## src/rtl/fetch_sequencer_pkg.sv

```systemverilog
// fetch_sequencer_pkg: fetch FSM state encodings, opcode constants and two-word decode helper
package fetch_sequencer_pkg;
  typedef enum logic [2:0] {FETCH1_HI, FETCH1_LO, FETCH2_HI, FETCH2_LO, EXEC} state_t;
  localparam logic [3:0] OPR_JCN = 4'h1;
  localparam logic [3:0] OPR_FIM = 4'h2;
  localparam logic [3:0] OPR_JUN = 4'h4;
  localparam logic [3:0] OPR_JMS = 4'h5;
  localparam logic [3:0] OPR_ISZ = 4'h7;
  localparam logic [3:0] OPR_BBL = 4'hC;
  function automatic logic is_two_word(input logic [3:0] opr, input logic [3:0] operand);
    return opr == OPR_JCN || opr == OPR_JUN || opr == OPR_JMS || opr == OPR_ISZ ||
           (opr == OPR_FIM && !operand[0]);
  endfunction
endpackage

```

## src/rtl/fetch_sequencer_return_stack.sv

```systemverilog
// fetch_sequencer_return_stack: wrap-around return stack; FETCH_STACK_FAULT_EN adds a sticky over/underflow fault
module fetch_sequencer_return_stack
  import fetch_sequencer_pkg::*;
#(
  parameter int ADDR_W = 12,
  parameter int DEPTH  = 3
) (
  input  logic              clock,
  input  logic              reset,
  input  logic              push,
  input  logic              pop,
  input  logic [ADDR_W-1:0] push_data,
  output logic [ADDR_W-1:0] pop_data,
  output logic              fault
);
  localparam int SP_W = DEPTH > 1 ? $clog2(DEPTH) : 1;
  localparam logic [SP_W-1:0] SP_MAX = SP_W'(DEPTH - 1);
  logic [SP_W-1:0] sp, sp_inc, sp_dec;
  logic [ADDR_W-1:0] entry [DEPTH];
  always_comb begin
    sp_inc = sp == SP_MAX ? '0 : sp + 1'b1;
    sp_dec = sp == '0 ? SP_MAX : sp - 1'b1;
  end
  assign pop_data = entry[sp_dec];
  always_ff @(posedge clock)
    if (!reset) begin
      sp <= '0;
      for (int i = 0; i < DEPTH; i++) entry[i] <= '0;
    end else if (push) begin
      entry[sp] <= push_data;
      sp <= sp_inc;
    end else if (pop) sp <= sp_dec;
`ifdef FETCH_STACK_FAULT_EN
  localparam int D_W = $clog2(DEPTH + 1);
  localparam logic [D_W-1:0] D_MAX = D_W'(DEPTH);
  logic [D_W-1:0] depth;
  always_ff @(posedge clock)
    if (!reset) begin
      depth <= '0;
      fault <= 1'b0;
    end else begin
      fault <= fault | (push && depth == D_MAX) | (pop && depth == '0);
      depth <= push && depth != D_MAX ? depth + 1'b1 : pop && depth != '0 ? depth - 1'b1 : depth;
    end
`else
  assign fault = 1'b0;
`endif
endmodule

```

## src/rtl/fetch_sequencer.sv

```systemverilog
// fetch_sequencer: nibble-serial instruction fetch, PC and return-stack control; FETCH_STACK_FAULT_EN enables stack_fault
module fetch_sequencer
  import fetch_sequencer_pkg::*;
#(
  parameter int ADDR_W      = 12,
  parameter int STACK_DEPTH = 3
) (
  input  logic              clock,
  input  logic              reset,
  input  logic              halt,
  input  logic [3:0]        mem_data,
  input  logic              mem_ready,
  output logic              mem_read,
  output logic [ADDR_W-1:0] mem_addr,
  output logic              mem_nibble,
  input  logic              take_branch,
  input  logic              reg_is_zero,
  output logic              inst_valid,
  output logic [3:0]        inst_opr,
  output logic [3:0]        inst_operand,
  output logic [7:0]        inst_word2,
  output logic [ADDR_W-1:0] pc,
  output logic              stack_fault
);
  state_t state, state_nxt;
  logic [3:0] stage_opr, stage_operand, stage_w2hi;
  logic [ADDR_W-1:0] pc1, pc2, pc_nxt, pop_data;
  logic fetching, ready, exec, load_inst, branch, push, pop;
  always_ff @(posedge clock)
    if (!reset) state <= FETCH1_HI;
    else state <= state_nxt;
  always_comb begin
    fetching = state != EXEC;
    ready = fetching && mem_ready && !halt;
    exec = state == EXEC && !halt;
    state_nxt = exec ? FETCH1_HI :
                !ready ? state :
                state == FETCH1_HI ? FETCH1_LO :
                state == FETCH1_LO ? (is_two_word(stage_opr, mem_data) ? FETCH2_HI : EXEC) :
                state == FETCH2_HI ? FETCH2_LO : EXEC;
  end
  always_comb begin
    mem_read = reset && !halt && fetching;
    mem_addr = state == FETCH2_HI || state == FETCH2_LO ? pc1 : pc;
    mem_nibble = state == FETCH1_LO || state == FETCH2_LO;
    inst_valid = reset && exec;
  end
  always_comb begin
    load_inst = ready && (state == FETCH2_LO || (state == FETCH1_LO && !is_two_word(stage_opr, mem_data)));
    pc1 = pc + 1'b1;
    pc2 = pc + 2'd2;
    branch = (inst_opr == OPR_JCN && take_branch) || (inst_opr == OPR_ISZ && !reg_is_zero);
    pc_nxt = inst_opr == OPR_JUN || inst_opr == OPR_JMS ? ADDR_W'({inst_operand, inst_word2}) :
             branch ? {pc2[ADDR_W-1:8], inst_word2} :
             inst_opr == OPR_BBL ? pop_data :
             is_two_word(inst_opr, inst_operand) ? pc2 : pc1;
    push = exec && inst_opr == OPR_JMS;
    pop = exec && inst_opr == OPR_BBL;
  end
  always_ff @(posedge clock)
    if (!reset) begin
      pc <= '0;
      stage_opr <= '0;
      stage_operand <= '0;
      stage_w2hi <= '0;
      inst_opr <= '0;
      inst_operand <= '0;
      inst_word2 <= '0;
    end else begin
      if (ready && state == FETCH1_HI) stage_opr <= mem_data;
      if (ready && state == FETCH1_LO) stage_operand <= mem_data;
      if (ready && state == FETCH2_HI) stage_w2hi <= mem_data;
      if (load_inst) begin
        inst_opr <= stage_opr;
        inst_operand <= state == FETCH2_LO ? stage_operand : mem_data;
        inst_word2 <= state == FETCH2_LO ? {stage_w2hi, mem_data} : '0;
      end
      if (exec) pc <= pc_nxt;
    end
  fetch_sequencer_return_stack #(.ADDR_W(ADDR_W), .DEPTH(STACK_DEPTH)) u_stack (
    .clock(clock),
    .reset(reset),
    .push(push),
    .pop(pop),
    .push_data(pc2),
    .pop_data(pop_data),
    .fault(stack_fault)
  );
endmodule

```

## config.mk

```make
export PLATFORM = asap7
export DESIGN_NAME = fetch_sequencer
export DESIGN_NICKNAME = d
export VERILOG_FILES = /design/src/rtl/fetch_sequencer_pkg.sv /design/src/rtl/fetch_sequencer_return_stack.sv /design/src/rtl/fetch_sequencer.sv
export SDC_FILE = /design/constraint.sdc
export NUM_CORES = 1
export LEC_CHECK = 0
export BUFFER_PORTS_ARGS = -buffer_cell BUFx2_ASAP7_75t_R
export CORE_MARGIN = 1.2
export CORE_UTILIZATION = 30
export CORNER = BC
export CTS_CLUSTER_DIAMETER = 15
export DETAILED_ROUTE_END_ITERATION = 8
export MAX_ROUTING_LAYER = M5
export PLACE_DENSITY_LB_ADDON = 0.25
export SETUP_SLACK_MARGIN = 50.0
export SYNTH_ARGS = -nofsm -noshare
export SYNTH_HDL_FRONTEND = slang
export SYNTH_SLANG_ARGS = --single-unit
```

## constraint.sdc

```tcl
# times in ps, capacitances in fF
create_clock -name clock -period 254 [get_ports clock]
set_input_delay 38.1 -clock clock [delete_from_list [all_inputs] [get_ports clock]]
set_output_delay 38.1 -clock clock [all_outputs]
set_load 2 [all_outputs]
```

# Yosys cells after proc, flatten, opt, wreduce, memory -nomap -nowiden
# Memories as Yosys holds them, arrays and structs flattened.
# Index checks and enable logic that the tools add are counted.
dict set report totals {
  register_bits 45
  mem_bits_rw 36
  output_inout_bits 44
  elab_cells 94
  memories 1
}
# memory words word_bits rd rd_clocked_by_memory_dff write_ports line_no
set mem_list {}
lappend mem_list {u_stack.entry 3 12 1 0 3 fetch_sequencer_return_stack.sv:19} ;# logic [ADDR_W-1:0] entry [DEPTH];
dict set report classes {
  add_sub_neg 4
  n_eq_ne 17
  n_mux 22
  n_bitwise 1
  reduce_logical 40
}
# op count
set ops {}
lappend ops {{12-bit two-way mux} 6}
lappend ops {{4-bit by 3-bit equality test with 1-bit output, second input constant} 6}
lappend ops {{1-bit logical AND} 17}
lappend ops {{1-bit logical OR} 13}
lappend ops {{12-bit by 1-bit adder with 12-bit output, second input constant} 1}
lappend ops {{12-bit by 2-bit adder with 12-bit output, second input constant} 1}
lappend ops {{3-bit two-way mux} 4}
lappend ops {{12-bit OR reduction} 1}
lappend ops {{2-bit two-way mux} 5}
lappend ops {{4-bit by 1-bit equality test with 1-bit output, second input constant} 2}
lappend ops {{4-bit by 2-bit equality test with 1-bit output, second input constant} 2}
lappend ops {{8-bit two-way mux} 1}
lappend ops {{3-bit by 2-bit equality test with 1-bit output, second input constant} 2}
lappend ops {{1-bit logical NOT} 5}
lappend ops {{1-bit two-way mux} 5}
lappend ops {{4-bit equality test, second input constant} 1}
lappend ops {{4-bit two-way mux} 1}
lappend ops {{3-bit by 1-bit equality test with 1-bit output, second input constant} 1}
lappend ops {{3-bit equality test, second input constant} 1}
lappend ops {{3-bit logical NOT} 1}
lappend ops {{3-bit inequality test, second input constant} 1}
lappend ops {{2-bit by 1-bit adder with 2-bit output, second input constant} 1}
lappend ops {{2-bit equality test, second input constant} 1}
lappend ops {{2-bit logical NOT} 1}
lappend ops {{4 further kinds} 4}

# Depth between registers and ports, before layout
# Gate-level depths: netlist (run 1).
dict set report depth {
  depth_word 9
  mapped_depth 10
  ltp_nobuf 7
}

# Hierarchy
# A second synthesis (run 1) with hierarchy kept.
dict set report unflattened {
  cells_unflattened 553
  hier_area_um2 68.890
}
# mod n_inst cells_each area_each_um2
set modules_own_cells {}
lappend modules_own_cells {fetch_sequencer 1 319 39.293}
lappend modules_own_cells {fetch_sequencer_return_stack 1 234 29.597}

# Least setup slack after synthesis (run 1)
# OpenSTA, ideal clock, no wires.
dict set report synth_timing {
  kind {flip-flop to flip-flop}
  from {reg pc[4]}
  to {reg pc[11]}
  t_arrival_ps 224.4
  path_slack_ps 20.3
  stages_incl_launch_ff 7
  path_buffers 0
  period_less_slack_ps 233.7
  cell_sequence {DFFHQNx1 -> OR5x1 -> OR5x1 -> OR2x6 -> OR3x1 -> AO32x1 -> AO221x1}
}
dict set report synth_via {
  elab_chain_len 5
  word_cells_on_any_way 6
}
# item line_no
set synth_lines {}
lappend synth_lines {{start: declaration} fetch_sequencer.sv:22} ;# output logic [ADDR_W-1:0] pc,
lappend synth_lines {{start signal: assignment} fetch_sequencer.sv:78} ;# if (exec) pc <= pc_nxt;
lappend synth_lines {{12-bit by 1-bit adder with 12-bit output or 12-bit by 2-bit adder with 12-bit output (tied branches)} {fetch_sequencer.sv:50, fetch_sequencer.sv:51}}
lappend synth_lines {{12-bit two-way mux} fetch_sequencer.sv:56} ;# is_two_word(inst_opr, inst_operand) ? pc2 : pc1;
lappend synth_lines {{12-bit two-way mux} fetch_sequencer.sv:55} ;# inst_opr == OPR_BBL ? pop_data :
lappend synth_lines {{12-bit two-way mux *} fetch_sequencer.sv:54} ;# branch ? {pc2[ADDR_W-1:8], inst_word2} :
lappend synth_lines {{12-bit two-way mux *} fetch_sequencer.sv:53} ;# pc_nxt = inst_opr == OPR_JUN || inst_opr == OPR_JMS ? ADDR_W'({inst_operand, inst_word2}) :
# Every way passes the cells marked *; elsewhere a longest branch is shown, timed or not.
# A chain may end at the register's enable or synchronous reset.

# Worst setup path in the final report (run 1)
dict set report layout_timing {
  from {reg pc[5]}
  to {out mem_addr[9]}
}
dict set report layout_via {
  elab_chain_len 2
}
# item line_no
set layout_lines {}
lappend layout_lines {{12-bit by 1-bit adder with 12-bit output} fetch_sequencer.sv:50} ;# pc1 = pc + 1'b1;
lappend layout_lines {{12-bit two-way mux} fetch_sequencer.sv:44} ;# mem_addr = state == FETCH2_HI || state == FETCH2_LO ? pc1 : pc;
lappend layout_lines {{end: declaration} fetch_sequencer.sv:14} ;# output logic [ADDR_W-1:0] mem_addr,
# No other way between the ends.

==> impl_metrics.csv, run 1 <==
group,metric,value,unit
synthesis,synth_common_cells,"81 x DFFHQNx1, 60 x INVx1, 49 x AO21x1",
finish,synthToLayoutAreaGrowth,24.7,%
worst_setup_path,startpoint_type,"flop",
grt,grt_max_degree,31,
grt,grt_pass1_vias,4930,
grt,grt_pass1_wl,2680,µm
clock_network,cts_htree_levels,3,
clock_network,cts_tree,"done",
die,start_util,30.6,%
clock_network,clock_sinks,81,
synthesis,ys_ff_latch,81,
clock_network,numCtsBuffers,9,
die,die_area,307,µm²
worst_setup_path,worstSetupPathType,"reg -> out",
synthesis,syn_area_per_cell,0.125,µm²
finish,n_antenna_cell,0,
clock_network,clk_path_buf_depth,2,
die,num_rows,55,
finish,fin_nets,662,
sta,rsz0062_at_grt,"true",
die,core_area,224,µm²
synthesis,yosysMostFrequentCell,"DFFHQNx1",
clock_network,insertion_delay,50,ps
finish,fillerInstances,1096,
finish,final_area,85.5,µm²
detailed_routing,wl_per_cell,2.31,µm
synthesis,syn_area,68.6,µm²
detailed_routing,wl_m2,683,µm
synthesis,synthCells,547,
sta,whs,12.1,ps
grt,overflow,0,
synthesis,synth_top_cell_by_area,"DFFHQNx1",
synthesis,netlist_top_cells_area,"DFFHQNx1 34%, OA211x2 7.1%, AO21x1 6.3%",
synthesis,syn_nets,557,
clock_network,path_clk_slew,21,ps
power_and_ir_drop,ir_worst_vdd,3.57,mV
finish,final_layout_size_suffix_gt1_share,46.3,%
synthesis,ys_seq_area_share,34.4,%
finish,final_util,38.2,%
run_status,status,"finished, violations left",
worst_setup_path,crit_arrival,233,ps
power_and_ir_drop,power_density,11700,nW/µm²
synthesis,ys_warn_count,1,
sta,slew_headroom,76.0,%
detailed_routing,wl_m4,113,µm
sta,fin_setup_tns,-68.2,ps
sta,fin_skew,3.72,ps
power_and_ir_drop,p_leak,66.8,nW
clock_network,clockRootBuffer,"BUFx4",
clock_network,cts-hold-fix-buffers,0,
worst_setup_path,endpoint_kind,"output port",
sta,max_freq,3680,MHz
sta,hold_violations,0,
hold_path,min_path_type,"in -> reg",
synthesis,synth_flop_cell,"DFFHQNx1",
worst_setup_path,worst-endpoint-required,216,ps
power_and_ir_drop,total_power,1.00,mW
synthesis,synthArstFlopShare,0,%
grt,grtUsageTotal,9.04,%
detailed_routing,drt_wl_total,1780,µm
detailed_routing,drc,0,
sta,period_share,107,%
synthesis,synth_top_area_share,34.4,%
die,die_w,17.5,µm
sta,setup_viol,6,
synthesis,synth_cell_types,34,
sta,tightestPinTransition,76.8,ps
detailed_routing,drt_iter0_drc,106,
detailed_routing,drtPass1Iterations,4,
place,placed_area,74.6,µm²
detailed_routing,ant_nets,0,
die,die_h,17.5,µm
place,port-buffer-count,52,
sta,period_needed,271,ps
die,pin_count,54,
sta,fin_ws,-17.4,ps
detailed_routing,m3_length,912,µm
place,dp_hpwl,1240,µm
run_status,failed_checks,"setup timing",
finish,regArea,23.7,µm²
finish,multi_input_area,40.3,µm²
worst_setup_path,crit_fanout,4,
place,gp_congestion,0.623,
detailed_routing,avgViaCountPerCell,7.13,
detailed_routing,vias,5471,
flow_run,cap_viol_max_count,0,
sta,maxSlewViolCount,0,
[routing by layer]
metal	track usage, %	part of all wire (%)	up-vias
M1	-	-	2121
M2	15.0	38	2998
M3	14.9	51	293
M4	1.50	6.4	59
M5	2.12	3.7	0
M6	-	0	0
M7	-	0	-
[registers in the layout, summed over array words and instances, names as in the netlist]
signal / cells
u_stack.entry: 36
pc: 12
inst_word2: 8
inst_operand: 4
inst_opr: 4
stage_operand: 4
stage_opr: 4
stage_w2hi: 4
state: 3
u_stack.sp: 2
[cell type report]
| type | count | share of cell area, % |
|---|---|---|
| Clock buffer | 12 | 2.23 |
| Clock inverter | 4 | 0.750 |
| Inverter | 61 | 3.50 |
| Sequential cell | 81 | 27.7 |
| Tap cell | 110 | 3.75 |
| Tie cell | 1 | 0.0512 |
| Multi-Input combinational cell | 363 | 47.1 |
| Timing Repair Buffer | 135 | 14.9 |
[placed cells by master (no fill, tap or decap), drive strengths merged]
cell / n
AND2: 24
AND3: 20
AND4: 7
AND5: 4
AO21: 49
AO211: 1
AO22: 10
AO221: 3
AO32: 7
AOI21: 4
AOI211: 1
AOI221: 2
BUF: 147
CKINVDC: 1
DFFHQN: 81
INV: 64
NAND2: 48
NOR2: 14
NOR3: 3
OA21: 15
OA211: 42
OA31: 1
OAI21: 12
OAI22: 24
OR2: 13
OR3: 22
OR4: 9
OR5: 3
TIELO: 1
XNOR2: 25
[metrics by stage]
step	worst slack (ps)	instances
final	-17.4	767
after global routing	-25.6	767
after CTS	-17.9	743
after detailed placement	23.3	688
after global placement	24.2	688
after floorplan	22.1	547
[timing repair]
action	in CTS	in global routing
endpoints found under the setup margin	54	57
setup buffers	37	22
gates cloned	2	2
resized for setup	55	27
pin swaps	27	26
[cells by family after synthesis]
| kind of cell | count (synthesis) | synth area share [%] |
|---|---|---|
| XOR/XNOR | 25 | 5.87 |
| AO/OA/AOI/OAI | 171 | 28.7 |
| AND/OR/NAND/NOR | 164 | 22.0 |
| flip-flops | 81 | 34.4 |
| other | 1 | 0.0638 |
| buffers and inverters | 105 | 8.91 |
[worst paths after layout]
path | startpoint | to | slack, ps | cells past startpoint
worst max-delay path | pc[5]$_SDFFE_PN0P_ | mem_addr[9] | -17 | 6
worst min-delay path | mem_data[3] | stage_opr[3]$_SDFFE_PN0P_ | 12 | 2
worst min register to register | u_stack.entry[1][4]$_SDFFCE_PN0P_ | u_stack.entry[1][4]$_SDFFCE_PN0P_ | 35 | 1
worst max register to register | pc[5]$_SDFFE_PN0P_ | pc[11]$_SDFFE_PN0P_ | 8 | 9
[power by group]
part	internal [mW]	switching (mW)	leakage, nW	total (mW)
combinational	0.0476	0.0525	51.2	0.100
sequential	0.485	0.00589	13.6	0.491
clock	0.212	0.197	2.04	0.409
total	0.745	0.255	66.8	1.00
[worst max-delay path, stage by stage (launching register included)]
cell,delay (ps)
DFFHQNx1,40
OR5x1,44
OR4x1,32
NOR2x1,10
XNOR2x2,26
OA21x2,17
BUFx3,13
Note: power is estimated with default switching activity, not from simulation.
==> run 2: changes to the inputs <==
--- a/config.mk
+++ b/config.mk
@@ -7,7 +7,7 @@
 export LEC_CHECK = 0
 export BUFFER_PORTS_ARGS = -buffer_cell BUFx2_ASAP7_75t_R
 export CORE_MARGIN = 1.2
-export CORE_UTILIZATION = 30
+export CORE_UTILIZATION = 59
 export CORNER = BC
 export CTS_CLUSTER_DIAMETER = 15
 export DETAILED_ROUTE_END_ITERATION = 8
==> run 2 against run 1 <==
Effect of this change: the flow still finishes with violations (setup timing); die area decreased by 43%; clock skew decreased by 0.82 ps; setup slack got worse by 5.6 ps; highest routed layer unchanged.
==> impl_metrics.csv, run 2 (synthesis results as in run 1) <==
group,metric,value,unit
run_status,status,"finished, violations left",
place,gp_congestion,0.625,
worst_setup_path,endpoint_kind,"output port",
die,core_area,113,µm²
clock_network,cts_htree_levels,3,
detailed_routing,m3_length,913,µm
finish,final_layout_size_suffix_gt1_share,46.6,%
hold_path,hold_end,"stage_operand[1]$_SDFFE_PN0P_",
worst_setup_path,r2r_cells,8,
grt,grt_pass1_wl,2520,µm
clock_network,path_clk_slew,20,ps
worst_setup_path,critPathSlowestCell,"OR5x1",
clock_network,numCtsBuffers,9,
worst_setup_path,worstSetupPathType,"reg -> out",
sta,period_share,109,%
finish,reg.largest.list,"u_stack.entry x36, pc x12, inst_word2 x8",
sta,period_needed,277,ps
power_and_ir_drop,ir_worst_vdd,4.77,mV
sta,hold_violations,0,
die,num_rows,39,
detailed_routing,vias,5729,
die,die_w,13.2,µm
flow_run,cap_viol_max_count,0,
die,die_area,174,µm²
sta,setup_viol,6,
clock_network,clk_path_buf_depth,2,
sta,maxSlewViolCount,0,
clock_network,clock_sinks,81,
sta,rsz0062_at_grt,"true",
worst_setup_path,crit_chain,"OR5x1, OR4x1, NOR2x1, XNOR2x2, OA21x2, BUFx3",
place,dp_hpwl,1090,µm
detailed_routing,drc,0,
hold_path,min_from,"mem_data[1]",
hold_path,whs_path_depth,2,
sta,fin_skew,2.90,ps
finish,n_antenna_cell,0,
worst_setup_path,cp_slowest_stage_delay,46,ps
detailed_routing,wl_m2,541,µm
place,port-buffer-count,52,
detailed_routing,drtPass1Iterations,4,
finish,final_common_cell,"DFFHQNx1",
clock_network,cts_tree,"done",
detailed_routing,ant_nets,0,
worst_setup_path,r2r-end,"pc[11]$_SDFFE_PN0P_",
finish,fin_nets,661,
finish,final_cell_mix,"75 x DFFHQNx1, 63 x BUFx3, 48 x INVx1, 48 x AO21x1, 45 x NAND2x1",
finish,largest_reg_flops,36,
clock_network,clockRootBuffer,"BUFx4",
sta,tightestPinTransition,75.2,ps
power_and_ir_drop,total_power,0.919,mW
finish,synthToLayoutAreaGrowth,23.2,%
detailed_routing,wl_m4,203,µm
die,pin_count,54,
grt,grt_pass1_vias,5090,
power_and_ir_drop,power_density,10900,nW/µm²
detailed_routing,drt_iter0_drc,141,
grt,grtUsageTotal,14.4,%
hold_path,min_path_type,"in -> reg",
grt,overflow,0,
worst_setup_path,crit_fanout,4,
sta,slew_headroom,76.5,%
grt,grt_max_degree,35,
worst_setup_path,r2r_start,"pc[5]$_SDFFE_PN0P_",
detailed_routing,avgViaCountPerCell,7.81,
worst_setup_path,crit_arrival,239,ps
worst_setup_path,startpoint_type,"flop",
worst_setup_path,r2r_slack,13,ps
die,die_h,13.2,µm
run_status,failed_checks,"setup timing",
power_and_ir_drop,p_leak,67.8,nW
sta,fin_ws,-23.0,ps
sta,max_freq,3610,MHz
detailed_routing,wl_per_cell,2.38,µm
worst_setup_path,worst-endpoint-required,216,ps
sta,whs,14.2,ps
detailed_routing,drt_wl_total,1750,µm
finish,top_register,"u_stack.entry",
clock_network,insertion_delay,47,ps
die,start_util,60.9,%
run 2: through the flow:
| stage | utilization [%] | instances | worst slack [ps] | setup TNS [ps] | cell area [µm²] |
|---|---|---|---|---|---|
| finish | 75.0 | 734 | -23.0 | -90.3 | 84.4 |
| global route | 75.0 | 734 | -27.2 | -111 | 84.4 |
| CTS | 70.9 | 707 | -11.7 | -28.3 | 79.9 |
| detailed placement | 65.1 | 652 | 24.9 | 0 | 73.3 |
| global placement | 65.1 | 652 | 26.5 | 0 | 73.3 |
| floorplan | - | 547 | 22.1 | 0 | 69.0 |
run 2: power by group:
part / switching, mW / internal [mW]
sequential: 0.00628 / 0.486
combinational: 0.0526 / 0.0469
clock: 0.163 / 0.164
run 2: timing repair:
| item | CTS | global route |
|---|---|---|
| resized for setup | 53 | 43 |
| pin swaps | 20 | 37 |
| endpoints found under the setup margin | 59 | 48 |
| setup buffers | 37 | 25 |
| hold buffers | 0 | 0 |
| cloned | 2 | 2 |
run 2: cell type report:
type                       instances  area (µm²)
clock buffer                      15        1.72
clock inverter                     1      0.0729
fill                             499        28.1
inverter                          61        2.99
multi-input combinational        362        40.2
sequential                        81        23.7
tap                               78        2.27
tie                                1      0.0437
timing repair buffer             135        13.4
run 2: per-layer routing:
metal / vias to the layer above / share of wire (%) / track usage, %
M6: 0 / 0 / -
M1: 2118 / - / -
M3: 490 / 52 / 24.7
M7: - / 0 / -
M5: 0 / 5.0 / 3.62
M4: 95 / 12 / 2.24
M2: 3026 / 31 / 22.5
run 2: worst max-delay path: cells and delay by family (launching register included):
family	cells	cell delay, ps
compound gates	1	17
xor+xnor	1	27
flops	1	41
buf+inv	1	13
simple gates	3	91
run 2: worst max path at each step:
stage / from / endpoint / depth (start not counted)
4_1_cts: pc[5]$_SDFFE_PN0P_ / mem_addr[9] / 6
5_1_grt: pc[5]$_SDFFE_PN0P_ / mem_addr[9] / 6
2_1_floorplan: pc[1]$_SDFFE_PN0P_ / pc[11]$_SDFFE_PN0P_ / 7
6_report: pc[5]$_SDFFE_PN0P_ / mem_addr[9] / 6
3_3_place_gp: pc[5]$_SDFFE_PN0P_ / mem_addr[11] / 5
3_5_place_dp: pc[1]$_SDFFE_PN0P_ / mem_addr[11] / 5
